$ cat src/rtl/multiply_unit.sv
// Iterative shift-add multiplier for MULU.W / MULS.W: one partial product per clock,
// sign applied once at the end from latched operand magnitudes.
module multiply_unit #(
  parameter int op_width = 16
) (
  input  logic                    CLK,
  input  logic                    RESET_N,
  input  logic                    START,
  input  logic                    SIGNED,
  input  logic [op_width-1:0]     A,
  input  logic [op_width-1:0]     B,
  output logic                    BUSY,
  output logic                    DONE,
  output logic [2*op_width-1:0]   RESULT,
  output logic                    FLAG_N,
  output logic                    FLAG_Z
);
  localparam int CW = $clog2(op_width + 1);

  typedef enum logic [1:0] {IDLE, RUN, FIX, DONE_S} state_t;

  state_t                  state, state_nxt;
  logic [op_width-1:0]     mcand, mplier;
  logic [op_width-1:0]     mag_a, mag_b;
  logic [2*op_width-1:0]   acc, prod;
  logic [op_width:0]       sum;
  logic [CW-1:0]           count;
  logic                    neg, last;

  // 0x8000 negates to itself, which is the correct unsigned magnitude.
  always_comb begin
    mag_a = (SIGNED && A[op_width-1]) ? -A : A;
    mag_b = (SIGNED && B[op_width-1]) ? -B : B;
    sum   = {1'b0, acc[2*op_width-1:op_width]} + (mplier[0] ? {1'b0, mcand} : '0);
    prod  = neg ? -acc : acc;
    last  = (count == CW'(op_width - 1));
  end

  always_ff @(posedge CLK) begin
    if (!RESET_N) state <= IDLE;
    else          state <= state_nxt;
  end

  always_comb begin
    state_nxt = state;
    case (state)
      IDLE:    if (START) state_nxt = RUN;
      RUN:     if (last)  state_nxt = FIX;
      FIX:     state_nxt = DONE_S;
      DONE_S:  state_nxt = IDLE;
      default: state_nxt = IDLE;
    endcase
  end

  assign BUSY = (state == RUN) || (state == FIX);
  assign DONE = (state == DONE_S);

  always_ff @(posedge CLK) begin
    if (!RESET_N) begin
      mcand  <= '0;
      mplier <= '0;
      acc    <= '0;
      count  <= '0;
      neg    <= 1'b0;
      RESULT <= '0;
      FLAG_N <= 1'b0;
      FLAG_Z <= 1'b0;
    end else begin
      case (state)
        IDLE: if (START) begin
          mcand  <= mag_a;
          mplier <= mag_b;
          neg    <= SIGNED & (A[op_width-1] ^ B[op_width-1]);
          acc    <= '0;
          count  <= '0;
        end
        // Add carry lands in the MSB as the accumulator shifts right.
        RUN: begin
          acc    <= {sum, acc[op_width-1:1]};
          mplier <= mplier >> 1;
          count  <= count + 1'b1;
        end
        FIX: begin
          RESULT <= prod;
          FLAG_N <= prod[2*op_width-1];
          FLAG_Z <= (prod == '0);
        end
        default: ;
      endcase
    end
  end
endmodule

$ cat config.mk
export PLATFORM = ihp-sg13g2
export DESIGN_NAME = multiply_unit
export DESIGN_NICKNAME = d
export VERILOG_FILES = /design/src/rtl/multiply_unit.sv
export SDC_FILE = /design/constraint.sdc
export NUM_CORES = 1
export LEC_CHECK = 0
export ABC_AREA = 1
export BUFFER_PORTS_ARGS = -buffer_cell sg13g2_buf_4
export CAP_MARGIN = 15
export CELL_PAD_IN_SITES_DETAIL_PLACEMENT = 0
export CELL_PAD_IN_SITES_GLOBAL_PLACEMENT = 2
export CORE_MARGIN = 35
export CORE_UTILIZATION = 41
export DETAILED_ROUTE_END_ITERATION = 16
export PLACE_DENSITY = 0.89
export SYNTH_ARGS = -nofsm -noshare
export SYNTH_HDL_FRONTEND = slang
export SYNTH_SLANG_ARGS = --single-unit
$ cat constraint.sdc
create_clock -name CLK -period 3.8 [get_ports CLK]
set_clock_uncertainty 0.05 [all_clocks]
set_input_delay 0.19 -clock CLK [delete_from_list [all_inputs] [get_ports CLK]]
set_output_delay 0.19 -clock CLK [all_outputs]
set_load 0.02 [all_outputs]
==> metrics.cfg, run 1 <==
[sta]
worst_slew_pin_slew_ns = 0.391
min_period_ns = 2.32
slew_headroom_pct = 84.4
slew_viol_final = 0
fin_tns_setup_ns = 0
setup_viol = 0
finalHoldViolations = 0
rsz0062_at_grt = false
fmax_mhz = 430
drv_fanout = 1
timing.final.crit_share_pct = 61.1

[worst_setup_path]
crit_family = simple AND/OR/NAND/NOR gates
path_class = flip-flop to flip-flop
cp.arrival_ns = 2.45
critPathLaunchType = flip-flop
critical_path.cell_chain = inv_4 -> nand4_1 -> nor2_2 -> nand2_2 -> nor2_2 -> nand2_2 -> nor2_2 -> nand2_2 -> nor3_2 -> nand2_2 -> nor2_2 -> nand2_2 -> nor2_2 -> nand3_1 -> nor3_2 -> nand3_1 -> nand2_1 -> nand2_1 -> nor2b_2 -> nor2_2
critPathBufInv = 1
cp.required_ns = 3.93
worstSetupEndpointType = flip-flop
worst_path_most_repeated_cell = nor2_2
max_stage_delay_ns = 0.24
crit_fanout = 7
slowest_stage = dfrbpq_1

[grt]
grt_usage_pct = 5.42
antenna_found_initial = 0
grt_first_pass_wirelength_um = 35600
grt_pass1_vias = 5948
grt_max_degree = 17
grt_overflow = 0

[route]
route.top_layer_used = Metal5
metal2Wirelength_um = 10700
wl_per_cell_um = 22.0
vias = 5588
drc = 0
ant_nets = 0
dr_wl_metal3_um = 11300
avgViaCountPerCell = 5.52
dr_wl_metal4_um = 233
drt_iter0_drc = 268
drt_wl_total_um = 22200
firstDrtPassIters = 4

[status]
status = finished with violations
failed_checks = max-fanout violations

[synth]
netlist_area_um2 = 11200
postSynthAreaPerCell_um2 = 13.9
synth-seq-cells = 105
syn_inst = 806
synthFlopType = dfrbpq_1
yosysSeqAreaShare_pct = 45.8
ys_types = 31
synth_top_cell_by_area = dfrbpq_1
synth_area_leaders = dfrbpq_1, a21oi_1, o21ai_1
netlist.area_leader.share_pct = 45.8
yosys_warnings = 1

[place]
hpwl_um = 17900
place_congestion = 0.511
portBuffers = 71
dpl.cell_count = 988

[power_and_ir_drop]
power_density_nw_per_um2 = 209
power.leakage_uw = 0.875
ir_drop_v = 0.00602

[cells_and_area]
nNetsFinal = 1043
layout_common_cells = a21oi_1, dfrbpq_1, tiehi, nand2_1, o21ai_1
fillerInstances = 1605
num_antenna_cells = 0
multi_input_area_um2 = 5230
area.growth.synth_to_final_pct = 23.0
register_area_um2 = 5140
final_cells = 1012
drive_above_1_share_pct = 10.5
layout_commonest_cell = a21oi_1

[floorplanning]
initial_utilization_pct = 41.9
top_level_ports = 72
rows = 43
chipHeight_um = 236
coreArea_um2 = 26800
die_area_um2 = 55500
die_w_um = 236
tap_cells = 0

[job]
drv_cap = 0

[cts]
cts.clk_slew.worst_paths_ns = 0.03
cts_max_level = 4
cts_tree = built
numCtsBuffers = 17
post-cts-setup-buffer-count = 0
cts_sinks = 105
cts-root-buf = buf_8
cts_hold_buf = 0
ctsLongestPathBuffers = 2
clk_latency_ns = 0.30
cts_resized = 0

[hold_path]
hold_class = primary input to flip-flop

-- cell families (layout without fill, tap and decap cells) --
kind of cell | after synthesis | in the layout | synth area share (%)
flops | 105 | 105 | 45.8
buf+inv | 129 | 231 | 7.62
xor+xnor | 45 | 45 | 5.81
other cells | 1 | 105 | 0.0646
simple gates | 271 | 271 | 19.8
compound gates | 255 | 255 | 20.9
-- metrics by stage --
step	area [µm²]	worst slack, ns	power [µW]	util, %	hold slack [ns]
global route	13800	1.23	3000	51.5	0.00588
detailed placement	13000	1.51	1950	48.6	0.235
floorplan	12000	1.83	1830	-	0.215
global placement	13000	1.60	1950	48.6	0.227
CTS	13800	1.49	2920	51.5	0.000505
finish	13800	1.48	2900	51.5	0.0210
-- cell usage after synthesis, types with 2 or more instances --
library cell,instances
nand2b_1,7
nand3_1,32
inv_1,79
xor2_1,11
xnor2_1,34
nor2_1,73
inv_4,2
nor2_2,6
a21oi_1,133
o21ai_1,104
a22oi_1,16
nor3_2,2
buf_1,43
buf_8,2
nand2_2,5
nor2b_1,9
nand2_1,105
nand3b_1,11
nor3_1,14
dfrbpq_1,105
inv_8,2
and3_1,2
-- worst reg2reg max path, delay by kind of cell (launching register included) --
family / cells / stage delay (ns)
and+or+nand+nor: 19 / 1.87
DFF: 1 / 0.24
buffers and inverters: 1 / 0.04
-- final cells by class --
class                      count  share of cell area (%)
clock inverter                 7                   0.276
multi-input combinational    571                    37.8
clock buffer                  17                    5.42
tie                          105                    5.51
timing repair buffer         124                    10.2
inverter                      83                    3.53
sequential                   105                    37.2
-- routing by layer --
layer	GRT usage (%)	vias up
Metal1	-	3055
Metal3	10.0	52
Metal2	11.8	2479
Metal4	0	2
Metal5	0	-
-- power breakdown --
part	internal, µW	switching (µW)
clock network	636	322
logic	118	194
registers	1590	31.4
-- state kept, by name, indices dropped and copies added (netlist names) --
name,cells
RESULT,32
acc,32
mcand,16
mplier,16
count,5
state,2
FLAG_Z,1
neg,1
-- worst paths after layout --
path | start | slack [ns] | cells past startpoint | to
setup / recovery | acc[1] | 1.48 | 20 | RESULT[31]
hold / removal | RESET_N | 0.02 | 3 | RESULT[16]
setup reg to reg | acc[1] | 1.48 | 20 | RESULT[31]
hold reg to reg | count[2] | 0.24 | 2 | count[2]
(Power assumes the default switching activity.)
==> run 2: changes to the inputs <==
--- a/config.mk
+++ b/config.mk
@@ -5,15 +5,15 @@
 export SDC_FILE = /design/constraint.sdc
 export NUM_CORES = 1
 export LEC_CHECK = 0
-export ABC_AREA = 1
+export ABC_AREA = 0
 export BUFFER_PORTS_ARGS = -buffer_cell sg13g2_buf_4
 export CAP_MARGIN = 15
 export CELL_PAD_IN_SITES_DETAIL_PLACEMENT = 0
 export CELL_PAD_IN_SITES_GLOBAL_PLACEMENT = 2
 export CORE_MARGIN = 35
-export CORE_UTILIZATION = 41
+export CORE_UTILIZATION = 35
 export DETAILED_ROUTE_END_ITERATION = 16
-export PLACE_DENSITY = 0.89
+export PLACE_DENSITY = 0.8
 export SYNTH_ARGS = -nofsm -noshare
 export SYNTH_HDL_FRONTEND = slang
 export SYNTH_SLANG_ARGS = --single-unit
==> constraint.sdc (replaced) <==
create_clock -name CLK -period 2 [get_ports CLK]
set_clock_uncertainty 0.05 [all_clocks]
set_input_delay 0.1 -clock CLK [delete_from_list [all_inputs] [get_ports CLK]]
set_output_delay 0.1 -clock CLK [all_outputs]
set_load 0.02 [all_outputs]
==> metrics.cfg, run 2 <==
[grt]
grt_overflow = 0
antenna_found_initial = 0
grt_first_pass_wirelength_um = 39900
grt_max_degree = 17
grt_pass1_vias = 6381
grt_usage_pct = 5.22

[worst_setup_path]
critPathBufInv = 1
crit_fanout = 5
critPathLaunchType = flip-flop
worstSetupEndpointType = flip-flop
cp.arrival_ns = 1.99
crit_family = simple AND/OR/NAND/NOR gates
max_stage_delay_ns = 0.24
slowest_stage = or4_1
cp.required_ns = 2.14
critical_path.cell_chain = or4_1 -> nor4_2 -> nand4_1 -> buf_2 -> nor4_2 -> nand4_1 -> or3_1 -> o21ai_1 -> xor2_1 -> o21ai_1
path_class = flip-flop to flip-flop

[cts]
cts-root-buf = buf_8
numCtsBuffers = 17
cts.clk_slew.worst_paths_ns = 0.03
cts_sinks = 105
clk_latency_ns = 0.31
cts_max_level = 4
cts_tree = built
ctsLongestPathBuffers = 2

[synth]
synth_top_cell_by_area = dfrbpq_1
syn_inst = 854
ys_types = 28
postSynthAreaPerCell_um2 = 14.1
synth_area_leaders = dfrbpq_1, nor2_1, xnor2_1
synth.most_common_cell = nor2_1
synth-seq-cells = 105
synthFlopType = dfrbpq_1
netlist.area_leader.share_pct = 42.7
yosysSeqAreaShare_pct = 42.7
netlist_area_um2 = 12100
ys_top_cells_by_count = nor2_1, dfrbpq_1, nand2_1, buf_1, o21ai_1
yosys_warnings = 1

[route]
drt_wl_total_um = 25400
wl_per_cell_um = 23.4
drt_iter0_drc = 221
avgViaCountPerCell = 5.52
vias = 5982
drc = 0
ant_nets = 0
firstDrtPassIters = 4

[floorplanning]
coreArea_um2 = 33600
die_area_um2 = 65300
tap_cells = 0
top_level_ports = 72
die_w_um = 256
rows = 48
chipHeight_um = 256
initial_utilization_pct = 35.8

[status]
status = finished with violations
failed_checks = max-fanout violations

[sta]
slew_viol_final = 0
rsz0062_at_grt = false
worst_slew_pin_slew_ns = 0.400
min_period_ns = 1.85
slew_headroom_pct = 84.0
finalHoldViolations = 0
drv_fanout = 1
setup_ws_ns = 0.152
timing.final.crit_share_pct = 92.4
fmax_mhz = 541
setup_viol = 0
fin_tns_setup_ns = 0
hold_ws_ns = 0.00340

[cells_and_area]
final_cells = 1084
layout_common_cells = nor2_1, dfrbpq_1, tiehi, nand2_1, buf_1
drive_above_1_share_pct = 8.76
layout_commonest_cell = nor2_1
nNetsFinal = 1115
final_area_um2 = 15100
reg_top3 = RESULT x32, acc x32
area.growth.synth_to_final_pct = 25.0
num_antenna_cells = 0

[place]
hpwl_um = 20400
place_congestion = 0.510
dp_slack_ns = 0.0849
portBuffers = 71
dpl.cell_count = 1034
placed_area_um2 = 13900

[hold_path]
hold_class = primary input to flip-flop

[power_and_ir_drop]
intPower_uw = 4290
comb_power_share_pct = 7.5
ir_drop_v = 0.00524
netSwitchingFraction_pct = 17.3
seq_power_share_pct = 56.9
power_density_nw_per_um2 = 344
clockPowerShare_pct = 35.6
power.leakage_uw = 1.23
power.switching_uw = 895

[job]
drv_cap = 0

run 2: cell types whose count changed in the layout (fill, tap and decap cells not counted), moves of 32 or more:
cell / before / now
a21oi_1: 133 / 51
inv_1: 86 / 28
nor2_1: 73 / 145
a22oi_1: 16 / 48
nor3_1: 14 / 52
o21ai_1: 104 / 59
run 2: cells by family (layout without fill, tap and decap cells):
group / count (synthesis) / count (layout) / synth area share, %
muxes: 1 / 1 / 0.151
and+or+nand+nor: 397 / 397 / 27.4
DFF: 105 / 105 / 42.7
xor gates and xnor gates: 82 / 82 / 9.88
other: 1 / 105 / 0.0602
AOI/OAI and AO/OA: 174 / 174 / 14.3
buffers and inverters: 94 / 220 / 5.48
run 2: repair_timing:
action | 4_1_cts | 5_1_grt
resized for setup | 0 | 1
endpoints found under the hold margin | 21 | 3
setup buffers | 0 | 2
hold buffers | 21 | 3
endpoints found under the setup margin | 0 | 10
run 2: power by group through the flow:
stage | Combinational (µW) | Clock, µW | Sequential [µW]
after floorplan | 247 | 0 | 2960
after global placement | 359 | 0 | 2980
after detailed placement | 358 | 0 | 2980
after CTS | 385 | 1890 | 2950
after global routing | 438 | 1970 | 2960
final | 387 | 1840 | 2950
run 2: metal layers:
layer	GRT usage, %	routed length (µm)
Metal2	11.4	12300
Metal3	9.58	12800
Metal4	0	336
Metal5	0	0
run 2: layout make-up:
type	instances	area [µm²]
repair buffers	175	2020
multi-input cells	654	6250
flip-flops and latches	105	5140
fillers	2096	18500
tie cells	105	762
inverters	21	114
clock inverters	7	38.1
clock buffers	17	749
run 2: through the flow:
stage | power, µW | util [%]
2_1_floorplan | 3200 | -
3_3_place_gp | 3340 | 41.3
4_1_cts | 5230 | 44.6
5_1_grt | 5370 | 44.8
6_report | 5180 | 44.8
3_5_place_dp | 3340 | 41.3
run 2: worst paths after layout:
kind              startpoint          to  slack [ns]  cells after the start
hold reg to reg    RESULT[8]   RESULT[8]        0.26                      2
hold / removal          A[6]    mcand[6]       0.003                      4
setup reg to reg      acc[2]  RESULT[23]        0.15                     10
setup / recovery      acc[2]  RESULT[23]        0.15                     10
run 2: worst reg2reg max path, delay by kind of cell (launching register included):
family,cells,stage delay [ns]
AOI/OAI and AO/OA,2,0.17
xor gates and xnor gates,1,0.13
and+or+nand+nor,6,1.05
buffers and inverters,1,0.11
DFF,1,0.21
==> run 3: changes to the inputs <==
--- a/config.mk
+++ b/config.mk
@@ -11,9 +11,9 @@
 export CELL_PAD_IN_SITES_DETAIL_PLACEMENT = 0
 export CELL_PAD_IN_SITES_GLOBAL_PLACEMENT = 2
 export CORE_MARGIN = 35
-export CORE_UTILIZATION = 35
+export CORE_UTILIZATION = 41
 export DETAILED_ROUTE_END_ITERATION = 16
-export PLACE_DENSITY = 0.8
+export PLACE_DENSITY = 0.88
 export SYNTH_ARGS = -nofsm -noshare
 export SYNTH_HDL_FRONTEND = slang
 export SYNTH_SLANG_ARGS = --single-unit
==> constraint.sdc (replaced) <==
create_clock -name CLK -period 2.4 [get_ports CLK]
set_clock_uncertainty 0.05 [all_clocks]
set_input_delay 0.12 -clock CLK [delete_from_list [all_inputs] [get_ports CLK]]
set_output_delay 0.12 -clock CLK [all_outputs]
set_load 0.02 [all_outputs]
==> metrics.cfg, run 3 (synthesis gave the netlist of run 2 again) <==
[status]
status = finished with violations
failed_checks = max-fanout violations

[route]
vias = 5880
metal2Wirelength_um = 11400
drc = 0
ant_nets = 0
route.top_layer_used = Metal4
drt_iter0_drc = 122
drt_wl_total_um = 23900
dr_wl_metal4_um = 183
avgViaCountPerCell = 5.59
firstDrtPassIters = 5
dr_wl_metal3_um = 12200
wl_per_cell_um = 22.7

[floorplanning]
die_area_um2 = 58300
top_level_ports = 72
coreArea_um2 = 28500
die_w_um = 241
initial_utilization_pct = 42.3
rows = 44
chipHeight_um = 241
tap_cells = 0

[grt]
grt_pass1_vias = 6397
antenna_found_initial = 0
grt_usage_pct = 5.56
grt_overflow = 0
grt_max_degree = 17
grt_first_pass_wirelength_um = 38700

[power_and_ir_drop]
power.leakage_uw = 0.932
ir_drop_v = 0.00852
power_density_nw_per_um2 = 291

[sta]
finalHoldViolations = 0
min_period_ns = 2.06
setup_viol = 0
worst_slew_pin_slew_ns = 0.372
timing.final.crit_share_pct = 86.0
slew_headroom_pct = 85.2
setup_ws_ns = 0.337
fin_tns_setup_ns = 0
drv_fanout = 1
fmax_mhz = 485
slew_viol_final = 0
rsz0062_at_grt = false

[cts]
cts_max_level = 4
numCtsBuffers = 17
ctsLongestPathBuffers = 2
cts_sinks = 105
cts_resized = 0
post-cts-setup-buffer-count = 0
cts_tree = built
cts.clk_slew.worst_paths_ns = 0.03
cts-root-buf = buf_8
clk_latency_ns = 0.30

[cells_and_area]
register_area_um2 = 5140
num_antenna_cells = 0
layout_commonest_cell = nor2_1
area.growth.synth_to_final_pct = 21.9
post-route-util_pct = 51.6
reg_top3 = RESULT x32, acc x32
fillerInstances = 1680
final_area_um2 = 14700
nNetsFinal = 1082
multi_input_area_um2 = 6240
drive_above_1_share_pct = 8.85
layout_common_cells = nor2_1, dfrbpq_1, tiehi, nand2_1, buf_4

[worst_setup_path]
cp.arrival_ns = 2.19
crit_fanout = 6
cp.required_ns = 2.53
r2r_slack_ns = 0.34
worstSetupEndpointType = flip-flop
path_class = flip-flop to flip-flop
critPathLaunchType = flip-flop

[place]
place_congestion = 0.512
portBuffers = 71
dp_slack_ns = 0.356
hpwl_um = 19100
placed_area_um2 = 13700

[job]
drv_cap = 0

[hold_path]
hold_class = primary input to flip-flop

## run 3: cell type report
class                   instances  share of cell area [%]
flip-flops and latches        105                    35.0
clock inverters                 7                   0.259
inverters                      21                   0.778
multi-input cells             654                    42.5
clock buffers                  17                    5.10
repair buffers                142                    11.2
tie cells                     105                    5.19
## run 3: final timing paths
| path | startpoint | end | cells past startpoint |
|---|---|---|---|
| worst max register to register | acc[1] | RESULT[23] | 10 |
| worst min-delay path | B[10] | mplier[10] | 4 |
| worst max-delay path | acc[1] | RESULT[23] | 10 |
| worst min register to register | RESULT[22] | RESULT[22] | 2 |
## run 3: timing repair
item                                    4_1_cts  5_1_grt
hold buffers                                 10        0
endpoints found under the setup margin        0        0
hold endpoints to repair                     10        0
## run 3: metal layers
layer | track usage (%) | vias to the layer above
Metal1 | - | 3251
Metal2 | 12.0 | 2584
Metal3 | 10.3 | 45
Metal4 | 0 | 0
Metal5 | 0 | -
## run 3: worst max-delay path: stages, from the launching register on
cell and delay [ns]:
dfrbpq_1 0.23, or4_1 0.26, nor4_2 0.14, nand4_1 0.23
nor4_2 0.22, buf_1 0.15, nand4_1 0.18, or3_1 0.19
o21ai_1 0.10, xor2_1 0.13, o21ai_1 0.08
## run 3: per-stage QoR
stage          std cells  hold WS, ns  total power [µW]
6_report            1051       0.0208              4280
5_1_grt             1051      0.00501              4430
4_1_cts             1051     0.000115              4320
3_5_place_dp        1017        0.236              2770
3_3_place_gp        1017        0.236              2770
2_1_floorplan        958        0.176              2670
## run 3: power by group
part | switching, µW | internal, µW
clock network | 510 | 1010
registers | 32.6 | 2430
logic | 178 | 123
